File: src/rtl/counter_pkg.sv
// Shared definitions for the mod-2**WIDTH counter family: defaults and mode encoding.
package counter_pkg;

  localparam int unsigned DEF_WIDTH   = 5;
  localparam int unsigned DEF_RST_VAL = 31;

  typedef enum logic [1:0] {
    MODE_WRAP    = 2'b00,
    MODE_RELOAD  = 2'b01,
    MODE_ONESHOT = 2'b10
  } mode_e;

  // The unused encoding 2'b11 behaves as plain wrap.
  function automatic mode_e decode_mode(input logic [1:0] m);
    case (m)
      MODE_RELOAD:  return MODE_RELOAD;
      MODE_ONESHOT: return MODE_ONESHOT;
      default:      return MODE_WRAP;
    endcase
  endfunction

endpackage

File: src/rtl/down_counter32_tff_ld.sv
// Single-bit toggle flip-flop with async active-low reset and synchronous load.
module tff_ld #(
  parameter logic RST_BIT = 1'b0
) (
  input  logic clk,
  input  logic rst_n,
  input  logic t,
  input  logic ld,
  input  logic d,
  output logic q
);

  logic q_q;
  logic q_d;

  always_comb begin
    q_d = q_q;
    if (ld) begin
      q_d = d;
    end else if (t) begin
      q_d = ~q_q;
    end
  end

  always_ff @(posedge clk or negedge rst_n) begin
    if (!rst_n) begin
      q_q <= RST_BIT;
    end else begin
      q_q <= q_d;
    end
  end

  assign q = q_q;

endmodule

File: src/rtl/down_counter32.sv
// Loadable modulo-2**WIDTH down counter with wrap, auto-reload and one-shot
// underflow handling, built from a chain of loadable toggle flip-flops.
module down_counter32
  import counter_pkg::*;
#(
  parameter int unsigned      WIDTH   = DEF_WIDTH,
  parameter logic [WIDTH-1:0] RST_VAL = WIDTH'(DEF_RST_VAL)
) (
  input  logic             clk,
  input  logic             rst_n,
  input  logic             en,
  input  logic             load,
  input  logic [WIDTH-1:0] din,
  input  logic [1:0]       mode,
  output logic [WIDTH-1:0] out,
  output logic             bt,
  output logic             zero,
  output logic             done
);

  logic [WIDTH-1:0] cnt_q;
  logic [WIDTH-1:0] low_zero;
  logic             cnt_zero;
  logic             cnt_ld;
  logic [WIDTH-1:0] cnt_ld_val;
  logic [WIDTH-1:0] reload_q;
  logic [WIDTH-1:0] reload_d;
  logic             done_q;
  logic             done_d;
  logic             bt_q;
  logic             bt_d;
  mode_e            mode_s;

  assign mode_s   = decode_mode(mode);
  assign cnt_zero = (cnt_q == '0);

  // Bit i of a down counter flips when every lower bit is zero (borrow ripple).
  always_comb begin
    low_zero    = '0;
    low_zero[0] = 1'b1;
    for (int unsigned i = 1; i < WIDTH; i++) begin
      low_zero[i] = low_zero[i-1] & ~cnt_q[i-1];
    end
  end

  for (genvar i = 0; i < WIDTH; i++) begin : g_bit
    tff_ld #(
      .RST_BIT (RST_VAL[i])
    ) u_tff (
      .clk   (clk),
      .rst_n (rst_n),
      .t     (en & low_zero[i]),
      .ld    (cnt_ld),
      .d     (cnt_ld_val[i]),
      .q     (cnt_q[i])
    );
  end

  // Underflow from zero toggles every bit, so wrap needs no load; the other
  // modes override the toggle chain through the load path.
  always_comb begin
    cnt_ld     = 1'b0;
    cnt_ld_val = '0;
    reload_d   = reload_q;
    done_d     = done_q;
    bt_d       = 1'b0;
    if (load) begin
      cnt_ld     = 1'b1;
      cnt_ld_val = din;
      reload_d   = din;
      done_d     = 1'b0;
    end else if (en && cnt_zero) begin
      unique case (mode_s)
        MODE_RELOAD: begin
          cnt_ld     = 1'b1;
          cnt_ld_val = reload_q;
          bt_d       = 1'b1;
        end
        MODE_ONESHOT: begin
          cnt_ld     = 1'b1;
          cnt_ld_val = '0;
          bt_d       = ~done_q;
          done_d     = 1'b1;
        end
        default: begin
          bt_d = 1'b1;
        end
      endcase
    end
  end

  always_ff @(posedge clk or negedge rst_n) begin
    if (!rst_n) begin
      reload_q <= RST_VAL;
      done_q   <= 1'b0;
      bt_q     <= 1'b0;
    end else begin
      reload_q <= reload_d;
      done_q   <= done_d;
      bt_q     <= bt_d;
    end
  end

  assign out  = cnt_q;
  assign bt   = bt_q;
  assign zero = cnt_zero;
  assign done = done_q;

endmodule

File: config.mk
export PLATFORM = asap7
export DESIGN_NAME = down_counter32
export DESIGN_NICKNAME = d
export VERILOG_FILES = /design/src/rtl/counter_pkg.sv /design/src/rtl/down_counter32_tff_ld.sv /design/src/rtl/down_counter32.sv
export SDC_FILE = /design/constraint.sdc
export NUM_CORES = 1
export LEC_CHECK = 0
export BUFFER_PORTS_ARGS = -buffer_cell BUFx2_ASAP7_75t_R
export CAP_MARGIN = 20
export CORE_MARGIN = 1
export CORE_UTILIZATION = 30
export CORNER = WC
export CTS_CLUSTER_DIAMETER = 30
export CTS_CLUSTER_SIZE = 12
export DETAILED_ROUTE_END_ITERATION = 16
export GPL_TIMING_DRIVEN = 0
export PLACE_DENSITY = 0.62
export SLEW_MARGIN = 20
export SYNTH_ARGS = -nofsm -noshare
export SYNTH_HDL_FRONTEND = slang
export SYNTH_SLANG_ARGS = --single-unit
File: constraint.sdc
# times in ps, capacitances in fF
create_clock -name clk -period 390 [get_ports clk]
set_clock_uncertainty 15 [all_clocks]
set_input_delay 39 -clock clk [delete_from_list [all_inputs] [get_ports clk]]
set_output_delay 39 -clock clk [all_outputs]
set_load 5 [all_outputs]
==> Implementation_results.wiki, run 1 <==
{| class="wikitable"
! Metric !! Value
|-
| Port buffer count || 18
|-
| Pin count of the biggest net entering global routing || 12
|-
| Number of max-slew violations in the final report || 0
|-
| Cell at the root of the clock tree || BUFx2_ASAP7_75t_R
|-
| Number of hold violations in the final report || 0
|-
| RSZ-0062 raised after global routing || no
|-
| Arrival time of the worst setup path || 326 ps
|-
| Final net count || 129
|-
| Share of final-layout standard cells stronger than drive strength 1 || 50.9%
|-
| Insertion delay of the later-clocked pin in the worst-skew pair || 59 ps
|-
| Net Sw Power || 0.0229 mW
|-
| Final WL || 182 um
|-
| Post-detailed-route count of antenna-violating nets || 0
|-
| Area share of the largest cell type after synthesis || 42.5%
|-
| Sequential Area || ~4.5 um^2
|-
| Clock network fraction of design power || 22.0%
|-
| Type of destination of the critical path || output pin
|-
| Gpl congestion || between 0.4 and 0.5
|-
| Vias || 774
|-
| Detailed router's first-iteration violation count || 10
|-
| HPWL after detailed placement || 146 um
|-
| Switching portion of total power || 34.3%
|-
| Cell area after technology mapping || around 11 um^2
|-
| Routed length per placed instance || 1.15 um
|-
| Slew headroom || 69.5%
|-
| Crit path kind || register to output pin
|-
| Most frequently used cell type in the post-synthesis netlist || INVx1_ASAP7_75t_R
|-
| Synth top area cells || DFFASRHQNx1_ASAP7_75t_R (43%), AO21x1_ASAP7_75t_R (5.7%), INVx1_ASAP7_75t_R (5.3%)
|-
| Syn avg cell area || 0.139 um^2
|-
| Proportion of power drawn by combinational gates || between 30 and 40%
|-
| Area Growth Syn to Fin || 35.0%
|-
| Actual transition at the worst max-transition pin || 97.6 ps
|-
| Wire length of the first global-routing pass || 308 um
|-
| Relative contribution of sequential cells to total power || 40.2%
|-
| Power per cell area || 4610 mW/mm^2
|-
| Crit path required time || 336 ps
|-
| Dpl ws || 18.6 ps
|-
| IR Drop Worst-Case VDD || around 0.00097 V
|-
| Run status || complete, no violations
|-
| Footprint of the multi-input gates || 4.97 um^2
|-
| Number of gates resized after CTS || 0
|-
| Clock-pin transition on the worst setup and hold timing paths || 33 ps
|-
| Total internal power || 0.0436 mW
|-
| GR Overflow Total || 0
|-
| Layout Cell Area excl Fill || 14.4 um^2
|-
| Buffers from clock root to sink, at most || 2
|-
| Cell taking the most area after synthesis || DFFASRHQNx1_ASAP7_75t_R
|-
| Core area || roughly 34 um^2
|-
| Max-cap violations || 0
|-
| Number of global-route vias before repair || 737
|-
| DRC violation count after routing || 0
|-
| Inserted Diodes || 0
|-
| Cells after synthesis || 77
|-
| Worst Hold Class || input port to register
|-
| Maximum achievable frequency || around 2600 MHz
|-
| Post-synth ARST share || between 90% and 100%
|-
| Count of warnings emitted by yosys || 1
|-
| Layout Cells excl Fill || 158
|-
| Time the worst path needs with I/O delays and setup || 380 ps
|-
| Unique cell type count in the Yosys netlist || 26
|-
| Die Height || 7.97 um
|-
| Final setup violation count || 0
|-
| Core Rows || 21
|-
| CTS tree || built
|-
| Number of primary I/O pins || 19
|-
| Die boundary width || 7.97 um
|-
| CTS H-tree depth || 1
|-
| Total instance count after detailed placement || about 150
|-
| Sort of element at the start of the critical path || register
|-
| Flip-flop cell with the highest count after synthesis || DFFASRHQNx1_ASAP7_75t_R
|-
| Initial Util || 31.8%
|-
| Post-route setup TNS || 0 ps
|-
| Static Leakage || 133 nW
|-
| Max FO, Critical Path || 7
|-
| First-pass DRT Iterations || 4
|-
| Top cells by count, synth || INVx1_ASAP7_75t_R (13), DFFASRHQNx1_ASAP7_75t_R (12), AO21x1_ASAP7_75t_R (7)
|-
| Final worst slack || slightly above 10 ps
|-
| Full die area || approximately 64 um^2
|-
| Area after detailed placement || ~14 um^2
|-
| Clock sinks || 12
|-
| Worst hold slack || about 4 ps
|-
| Flops & latches, synth || 12
|-
| GR Util All Layers || 4.04%
|-
| Sequential-to-total area share from yosys stat || between 40% and 50%
|-
| Cts bufs inserted || 3
|-
| Vias per cell || 4.90
|-
| Count of filler cells inserted in the layout || 189
|-
| Period utilisation layout || 97.4%
|-
| Final core occ || 42.9%
|-
| Total power draw || 0.0666 mW
|}
==> state kept, by name (all words and copies together), names as in the netlist <==
name,flops
bt,1
done,1
g_bit.u_tff.q,5
reload_q,5
==> repair_timing <==
| item | CTS | global route |
|---|---|---|
| setup buffers | 1 | 2 |
| hold endpoints to repair | 13 | 0 |
| hold buffers | 4 | 0 |
| pin swaps | 0 | 1 |
| setup endpoints to repair | 1 | 1 |
==> critical path, stage by stage (launching register included) <==
cell,delay [ps]
DFFASRHQNx1_ASAP7_75t_R,106
AND4x2_ASAP7_75t_R,81
AND2x2_ASAP7_75t_R,39
BUFx2_ASAP7_75t_R,40
==> cells by family after synthesis <==
kind of cell | after synthesis | synth area share, %
AO/OA/AOI/OAI | 17 | 18.0
buffers and inverters | 20 | 10.6
flip-flops | 12 | 42.5
XOR/XNOR | 3 | 4.50
other | 1 | 0.409
AND/OR/NAND/NOR | 24 | 24.0
==> cell usage in the layout (no fill, tap or decap), types with 2 or more instances in the layout <==
master / netlist / layout
AND5x1_ASAP7_75t_R: 2 / 2
DFFASRHQNx1_ASAP7_75t_R: 12 / 12
TIEHIx1_ASAP7_75t_R: 1 / 12
BUFx2_ASAP7_75t_R: 5 / 33
NAND2x1_ASAP7_75t_R: 2 / 2
AOI21x1_ASAP7_75t_R: 3 / 3
XNOR2x2_ASAP7_75t_R: 2 / 2
OR3x1_ASAP7_75t_R: 3 / 3
AO21x2_ASAP7_75t_R: 3 / 3
OR2x2_ASAP7_75t_R: 2 / 2
AO21x1_ASAP7_75t_R: 7 / 7
INVx1_ASAP7_75t_R: 13 / 13
NOR2x1_ASAP7_75t_R: 2 / 2
AND2x2_ASAP7_75t_R: 6 / 6
AND4x2_ASAP7_75t_R: 3 / 3
==> power by group through the flow <==
| stage | clock network [mW] | logic (mW) | registers, mW |
|---|---|---|---|
| global route | 0.0159 | 0.0264 | 0.0269 |
| finish | 0.0147 | 0.0252 | 0.0267 |
| CTS | 0.0150 | 0.0246 | 0.0269 |
| floorplan | 0 | 0.0179 | 0.0275 |
| detailed placement | 0 | 0.0232 | 0.0279 |
| global placement | 0 | 0.0232 | 0.0278 |
==> metal layers <==
| metal | wire, um | track usage (%) |
|---|---|---|
| M2 | 73 | 8.44 |
| M3 | 84 | 7.86 |
| M4 | 13 | 1.78 |
| M5 | 10 | 1.87 |
| M6 | 0 | 0 |
| M7 | 0 | 0 |
==> final timing paths <==
| check | from | to | slack, ps | depth (start not counted) |
|---|---|---|---|---|
| min in group asynchronous | rst_n | reload_q[1]$_DFFE_PN1P_ | 20 | 3 |
| worst min register to register | done$_DFFE_PN0P_ | done$_DFFE_PN0P_ | 75 | 1 |
| worst max-delay path | g_bit[3].u_tff.q$_DFFE_PN1P_ | zero | 10 | 3 |
| worst min-delay path | load | done$_DFFE_PN0P_ | 4 | 3 |
| max in group asynchronous | rst_n | bt$_DFF_PN0_ | 264 | 4 |
| worst max register to register | g_bit[3].u_tff.q$_DFFE_PN1P_ | g_bit[0].u_tff.q$_DFFE_PN1P_ | 33 | 4 |
==> cell type report <==
class                   count  area share [%]
inverters                  14            4.34
repair buffers             25            12.6
tie cells                  12            3.63
multi-input cells          44            34.4
flip-flops and latches     12            31.5
well taps                  42            8.48
plain buffers               6            3.53
clock buffers               3            1.51
(Power assumes the default switching activity.)
==> inputs of run 2 (changes only) <==
clock period = 420 ps   (was 390 ps; I/O delays follow)
==> run 2 against run 1 <==
Effect of this change: hold slack worse by 2.9 ps; final area shrank 2.0%; critical path type unchanged; cell count fell by 2.5%; largest cell class unchanged; first-iteration DRC count shrank 20%; sequential power fell by 5%; non-clock buffer count decreased by 4; sequential cell count is the same; combinational power down 13%; wire length decreased by 0.55%; highest routed layer unchanged.
==> Implementation_results.wiki, run 2 (synthesis gave the netlist of run 1 again) <==
{| class="wikitable"
! Metric !! Value
|-
| Run status || complete, no violations (unchanged)
|-
| Number of hold violations in the final report || 0 (unchanged)
|-
| Post-detailed-route count of antenna-violating nets || 0 (unchanged)
|-
| Max-cap violations || 0 (unchanged)
|-
| Core area || 33.7 um^2 (unchanged)
|-
| Insertion delay of the later-clocked pin in the worst-skew pair || 59 ps (about the same)
|-
| Detailed router's first-iteration violation count || 8 (was 10)
|-
| Net Sw Power || 0.0210 mW (was 0.0229 mW)
|-
| Leading cell type in the layout, fill and taps excluded || BUFx2_ASAP7_75t_R (unchanged)
|-
| Crit path required time || 363 ps (was 336 ps)
|-
| Relative contribution of sequential cells to total power || 41.6% (was 40.2%)
|-
| Cell at the root of the clock tree || BUFx2_ASAP7_75t_R (unchanged)
|-
| Number of gates resized after CTS || 0 (unchanged)
|-
| Initial Util || 31.8% (unchanged)
|-
| Routed length per placed instance || 1.18 um (was 1.15 um)
|-
| Crit path kind || register to output pin (unchanged)
|-
| Arrival time of the worst setup path || 342 ps (was 326 ps)
|-
| List of cells traversed by the critical path || AND4x2, AND2x2, BUFx2 (unchanged)
|-
| Proportion of power drawn by combinational gates || 35.9% (was 37.8%)
|-
| Period utilisation layout || 95.1%
|-
| Vias || 761 (was 774)
|-
| Final WL || 181 um (was 182 um)
|-
| Area Growth Syn to Fin || 32.3% (was 35.0%)
|-
| Switching portion of total power || 34.5% (was 34.3%)
|-
| Actual transition at the worst max-transition pin || 98.9 ps (was 97.6 ps)
|-
| Pin count of the biggest net entering global routing || 12 (unchanged)
|-
| RSZ-0062 raised after global routing || no (unchanged)
|-
| GR Overflow Total || 0 (unchanged)
|-
| Time the worst path needs with I/O delays and setup || 399 ps
|-
| Vias per cell || 4.94 (was 4.90)
|-
| HPWL after detailed placement || 146 um (unchanged)
|-
| Type of destination of the critical path || output pin (unchanged)
|-
| Cts bufs inserted || 3 (unchanged)
|-
| Share of final-layout standard cells stronger than drive strength 1 || 49.1% (was 50.9%)
|-
| Die Height || 7.97 um (unchanged)
|-
| Maximum achievable frequency || 2500 MHz
|-
| Buffers from clock root to sink, at most || 2 (unchanged)
|-
| CTS tree || built (unchanged)
|-
| Port buffer count || 18 (unchanged)
|-
| Total internal power || 0.0397 mW (was 0.0436 mW)
|-
| CTS H-tree depth || 1 (unchanged)
|-
| Max FO, Critical Path || 7 (unchanged)
|-
| Gpl congestion || 0.459 (unchanged)
|-
| Stage delay of the slowest cell on the critical path || 119 ps (was 106 ps)
|-
| GR Util All Layers || 4.01% (was 4.04%)
|-
| Number of primary I/O pins || 19 (unchanged)
|-
| Final worst slack || 20.7 ps (was 10.1 ps)
|-
| Die boundary width || 7.97 um (unchanged)
|-
| Slowest cell on the critical path || DFFASRHQNx1_ASAP7_75t_R (unchanged)
|-
| Dpl ws || 48.6 ps (was 18.6 ps)
|-
| Worst reg2reg path depth || 4 (unchanged)
|-
| Sort of element at the start of the critical path || register (unchanged)
|-
| DRC violation count after routing || 0 (unchanged)
|-
| Beginning of the worst register-to-register path || g_bit[1].u_tff.q$_DFFE_PN1P_ (was g_bit[3].u_tff.q$_DFFE_PN1P_)
|-
| Number of max-slew violations in the final report || 0 (unchanged)
|-
| IR Drop Worst-Case VDD || 0.000892 V (was 0.000969 V)
|-
| Core Rows || 21 (unchanged)
|-
| Power per cell area || 4300 mW/mm^2 (was 4610 mW/mm^2)
|-
| First-pass DRT Iterations || 2 (was 4)
|-
| Clock network fraction of design power || 22.5% (was 22.0%)
|-
| Post-CTS Setup Inserts || 0 (was 1)
|-
| Post-route setup TNS || 0 ps (unchanged)
|-
| Number of global-route vias before repair || 738 (was 737)
|-
| Final setup violation count || 0 (unchanged)
|-
| Final net count || 125 (was 129)
|-
| Inserted Diodes || 0 (unchanged)
|-
| Full die area || 63.6 um^2 (unchanged)
|-
| Worst Hold Class || input port to async pin (was input port to register)
|-
| Commonest non-fill, non-tap cells in the layout || BUFx2_ASAP7_75t_R (29), INVx1_ASAP7_75t_R (13), DFFASRHQNx1_ASAP7_75t_R (12), TIEHIx1_ASAP7_75t_R (12), AO21x1_ASAP7_75t_R (7) (was BUFx2_ASAP7_75t_R (33), INVx1_ASAP7_75t_R (13), DFFASRHQNx1_ASAP7_75t_R (12), TIEHIx1_ASAP7_75t_R (12), AO21x1_ASAP7_75t_R (7))
|-
| Slew headroom || 69.1% (was 69.5%)
|-
| Clock-pin transition on the worst setup and hold timing paths || 33 ps (about the same)
|-
| Setup slack of the most critical reg-to-reg path || 47 ps (was 33 ps)
|-
| Endpoint of the worst-slack reg-to-reg timing path || g_bit[3].u_tff.q$_DFFE_PN1P_ (was g_bit[0].u_tff.q$_DFFE_PN1P_)
|-
| Static Leakage || 129 nW (was 133 nW)
|-
| Wire length of the first global-routing pass || 307 um (was 308 um)
|-
| Clock sinks || 12 (unchanged)
|}
## run 2: critical path: cells and delay by family, from the launching register on
| family | cells | cell delay, ps |
|---|---|---|
| AND/OR/NAND/NOR | 2 | 124 |
| flip-flops | 1 | 119 |
| buffers and inverters | 1 | 40 |
## run 2: how the worst max path moves through the flow
stage                                            start                           end  cells after the start  slack (ps)
after floorplan           g_bit[1].u_tff.q$_DFFE_PN1P_  g_bit[0].u_tff.q$_DFFE_PN1P_                      4          71
after global placement    g_bit[1].u_tff.q$_DFFE_PN1P_  g_bit[3].u_tff.q$_DFFE_PN1P_                      4          51
after detailed placement  g_bit[1].u_tff.q$_DFFE_PN1P_  g_bit[3].u_tff.q$_DFFE_PN1P_                      4          49
after CTS                 g_bit[1].u_tff.q$_DFFE_PN1P_                          zero                      3          19
after global routing      g_bit[1].u_tff.q$_DFFE_PN1P_                          zero                      3          10
final                     g_bit[1].u_tff.q$_DFFE_PN1P_                          zero                      3          21
## run 2: metal layers
metal  vias up  GRT usage, %  share of wire (%)  routed length, um
M7           -             0                  0                  0
M6           0             0                  0                  0
M5           0          1.87                5.5                 10
M4          13          1.78                7.2                 13
M3          32          7.91                 46                 83
M2         405          8.26                 41                 74
M1         311             -                  -                  -
## run 2: final cells by class
| type | count | area (um^2) |
|---|---|---|
| buffer | 6 | 0.510 |
| clock buffer | 3 | 0.219 |
| fill | 191 | 19.5 |
| inverter | 14 | 0.627 |
| multi-input combinational | 44 | 4.97 |
| sequential | 12 | 4.55 |
| tap | 42 | 1.22 |
| tie | 12 | 0.525 |
| timing repair buffer | 21 | 1.53 |
## run 2: power by group through the flow
stage | registers (mW) | logic [mW] | clock network, mW
2_1_floorplan | 0.0256 | 0.0166 | 0
3_3_place_gp | 0.0258 | 0.0215 | 0
3_5_place_dp | 0.0259 | 0.0216 | 0
4_1_cts | 0.0254 | 0.0220 | 0.0139
5_1_grt | 0.0256 | 0.0230 | 0.0148
6_report | 0.0253 | 0.0218 | 0.0137
## run 2: what timing repair did
| item | CTS | global route |
|---|---|---|
| endpoints found under the hold margin | 13 | 0 |
| hold buffers | 3 | 0 |
| endpoints found under the setup margin | 0 | 0 |
## run 2: per-stage QoR
stage / cell area [um^2] / utilization (%) / std cells / hold WS (ps) / power (mW)
after floorplan: 11.2 / - / 88 / -15.8 / 0.0422
after global placement: 13.7 / 40.7 / 148 / 45.8 / 0.0474
after detailed placement: 13.7 / 40.7 / 148 / 46.0 / 0.0475
after CTS: 14.2 / 42.0 / 154 / 2.32 / 0.0613
after global routing: 14.2 / 42.0 / 154 / 2.72 / 0.0633
final: 14.2 / 42.0 / 154 / 1.11 / 0.0609
==> inputs of run 3 (changes only) <==
CTS_BUF_LIST = BUFx4_ASAP7_75t_R BUFx8_ASAP7_75t_R   (was unset)
==> run 3 against run 2 <==
Effect of this change: critical path depth unchanged; sequential power about the same; hold slack got worse by 0.48 ps; total power grew 7.4%; combinational power hardly changed; non-clock buffer count rose by 1.
==> Implementation_results.wiki, run 3 (synthesis gave the netlist of run 1 again) <==
{| class="wikitable"
! Metric !! Value
|-
| IR Drop Worst-Case VDD || 0.00104 V (was 0.000892 V)
|-
| Worst Hold Class || input port to register (was input port to async pin)
|-
| Routed length per placed instance || 1.17 um (was 1.18 um)
|-
| CTS H-tree depth || 1 (unchanged)
|-
| Pin count of the biggest net entering global routing || 12 (unchanged)
|-
| Die boundary width || 7.97 um (unchanged)
|-
| Number of max-slew violations in the final report || 0 (unchanged)
|-
| Final setup violation count || 0 (unchanged)
|-
| Layout Cells excl Fill || 155 (was 154)
|-
| DRC violation count after routing || 0 (unchanged)
|-
| Core area || 33.7 um^2 (unchanged)
|-
| Cell at the root of the clock tree || BUFx4_ASAP7_75t_R (was BUFx2_ASAP7_75t_R)
|-
| Static Leakage || 132 nW (was 129 nW)
|-
| Time the worst path needs with I/O delays and setup || 406 ps (was 399 ps)
|-
| Power per cell area || 4570 mW/mm^2 (was 4300 mW/mm^2)
|-
| Vias || 767 (was 761)
|-
| Run status || complete, no violations (unchanged)
|-
| Post-CTS Setup Inserts || 0 (unchanged)
|-
| Crit path kind || register to output pin (unchanged)
|-
| Max FO, Critical Path || 7 (unchanged)
|-
| Number of hold violations in the final report || 0 (unchanged)
|-
| Sort of element at the start of the critical path || register (unchanged)
|-
| Crit path required time || 363 ps (about the same)
|-
| Clock-pin transition on the worst setup and hold timing paths || 24 ps (was 33 ps)
|-
| Vias per cell || 4.95 (was 4.94)
|-
| Share of final-layout standard cells stronger than drive strength 1 || 49.6% (was 49.1%)
|-
| Worst reg2reg path depth || 4 (unchanged)
|-
| Full die area || 63.6 um^2 (unchanged)
|-
| Core Rows || 21 (unchanged)
|-
| Max-cap violations || 0 (unchanged)
|-
| Leading cell type in the layout, fill and taps excluded || BUFx2_ASAP7_75t_R (unchanged)
|-
| Buffers from clock root to sink, at most || 2 (unchanged)
|-
| Actual transition at the worst max-transition pin || 99.1 ps (was 98.9 ps)
|-
| First-pass DRT Iterations || 2 (unchanged)
|-
| Post-route setup TNS || 0 ps (unchanged)
|-
| Beginning of the worst register-to-register path || g_bit[1].u_tff.q$_DFFE_PN1P_ (unchanged)
|-
| Slew headroom || 69.0% (was 69.1%)
|-
| Type of destination of the critical path || output pin (unchanged)
|-
| Inserted Diodes || 0 (unchanged)
|-
| Final net count || 126 (was 125)
|-
| Commonest non-fill, non-tap cells in the layout || BUFx2_ASAP7_75t_R (27), INVx1_ASAP7_75t_R (13), DFFASRHQNx1_ASAP7_75t_R (12), TIEHIx1_ASAP7_75t_R (12), AO21x1_ASAP7_75t_R (7) (was BUFx2_ASAP7_75t_R (29), INVx1_ASAP7_75t_R (13), DFFASRHQNx1_ASAP7_75t_R (12), TIEHIx1_ASAP7_75t_R (12), AO21x1_ASAP7_75t_R (7))
|-
| Source of the critical timing path || g_bit[1].u_tff.q$_DFFE_PN1P_ (unchanged)
|-
| Insertion delay of the later-clocked pin in the worst-skew pair || 68 ps (was 59 ps)
|-
| CTS tree || built (unchanged)
|-
| Wire length of the first global-routing pass || 306 um (was 307 um)
|-
| Arrival time of the worst setup path || 349 ps (was 342 ps)
|-
| Clock sinks || 12 (unchanged)
|-
| Period utilisation layout || 96.6% (was 95.1%)
|-
| Gpl congestion || 0.459 (unchanged)
|-
| Total instance count after detailed placement || 148 (unchanged)
|-
| Maximum achievable frequency || 2460 MHz (was 2500 MHz)
|-
| Post-detailed-route count of antenna-violating nets || 0 (unchanged)
|-
| RSZ-0062 raised after global routing || no (unchanged)
|-
| GR Overflow Total || 0 (unchanged)
|-
| Number of global-route vias before repair || 740 (was 738)
|-
| Number of gates resized after CTS || 0 (unchanged)
|-
| Setup slack of the most critical reg-to-reg path || 48 ps (was 47 ps)
|-
| Area Growth Syn to Fin || 33.8% (was 32.3%)
|-
| Number of primary I/O pins || 19 (unchanged)
|-
| Final WL || 182 um (was 181 um)
|-
| HPWL after detailed placement || 146 um (unchanged)
|-
| Detailed router's first-iteration violation count || 3 (was 8)
|-
| Cts bufs inserted || 3 (unchanged)
|-
| Die Height || 7.97 um (unchanged)
|-
| Endpoint of the worst-slack reg-to-reg timing path || g_bit[3].u_tff.q$_DFFE_PN1P_ (unchanged)
|-
| Initial Util || 31.8% (unchanged)
|-
| GR Util All Layers || 4.00% (was 4.01%)
|-
| Port buffer count || 18 (unchanged)
|-
| Critical path capture point || zero (unchanged)
|}
[run 3: changes by cell type in the layout (fill, tap and decap cells not counted)]
cell               change
BUFx4_ASAP7_75t_R      +3
BUFx2_ASAP7_75t_R      -2
[run 3: metrics by stage]
stage | power (mW) | worst slack (ps) | util, % | cell area (um^2) | hold slack (ps)
6_report | 0.0654 | 14.1 | 42.5 | 14.3 | 0.632
3_3_place_gp | 0.0474 | 50.7 | 40.7 | 13.7 | 45.8
2_1_floorplan | 0.0422 | 71.3 | - | 11.2 | -15.8
4_1_cts | 0.0658 | 12.4 | 42.5 | 14.3 | 1.10
5_1_grt | 0.0679 | 5.04 | 42.5 | 14.3 | 1.31
3_5_place_dp | 0.0475 | 48.6 | 40.7 | 13.7 | 46.0
[run 3: power breakdown]
group,switching (mW),total [mW],internal (mW)
clock network,0.00796,0.0180,0.0100
logic,0.0109,0.0220,0.0110
registers,0.00221,0.0254,0.0232
total,0.0210,0.0654,0.0442
[run 3: how the worst min path moves through the flow]
stage / startpoint / endpoint / slack, ps / cells after the start
floorplan: rst_n / g_bit[0].u_tff.q$_DFFE_PN1P_ / -16 / 0
detailed placement: rst_n / bt$_DFF_PN0_ / 46 / 1
global placement: rst_n / bt$_DFF_PN0_ / 46 / 1
global route: load / done$_DFFE_PN0P_ / 1 / 3
CTS: load / done$_DFFE_PN0P_ / 1 / 3
finish: load / done$_DFFE_PN0P_ / 0.6 / 3
[run 3: worst max-delay path, stage by stage (launching register included)]
cell	delay, ps
DFFASRHQNx1_ASAP7_75t_R	116
AND4x2_ASAP7_75t_R	85
AND2x2_ASAP7_75t_R	40
BUFx2_ASAP7_75t_R	40
[run 3: metal layers]
layer | vias up | track usage [%] | part of all wire [%] | wire length (um)
M6 | 0 | 0 | 0 | 0
M4 | 15 | 1.78 | 7.1 | 13
M1 | 313 | - | - | -
M5 | 0 | 1.87 | 5.5 | 10
M7 | - | 0 | 0 | 0
M2 | 409 | 8.19 | 41 | 74
M3 | 30 | 7.91 | 46 | 83
[run 3: repair_timing]
action / 4_1_cts / 5_1_grt
endpoints found under the hold margin: 13 / 0
endpoints found under the setup margin: 0 / 0
hold buffers: 4 / 0
[run 3: layout make-up]
class | instances | area, um^2
Fill cell | 192 | 19.4
Tap cell | 42 | 1.22
Sequential cell | 12 | 4.55
Multi-Input combinational cell | 44 | 4.97
Inverter | 14 | 0.627
Timing Repair Buffer | 22 | 1.60
Clock buffer | 3 | 0.306
Buffer | 6 | 0.510
Tie cell | 12 | 0.525
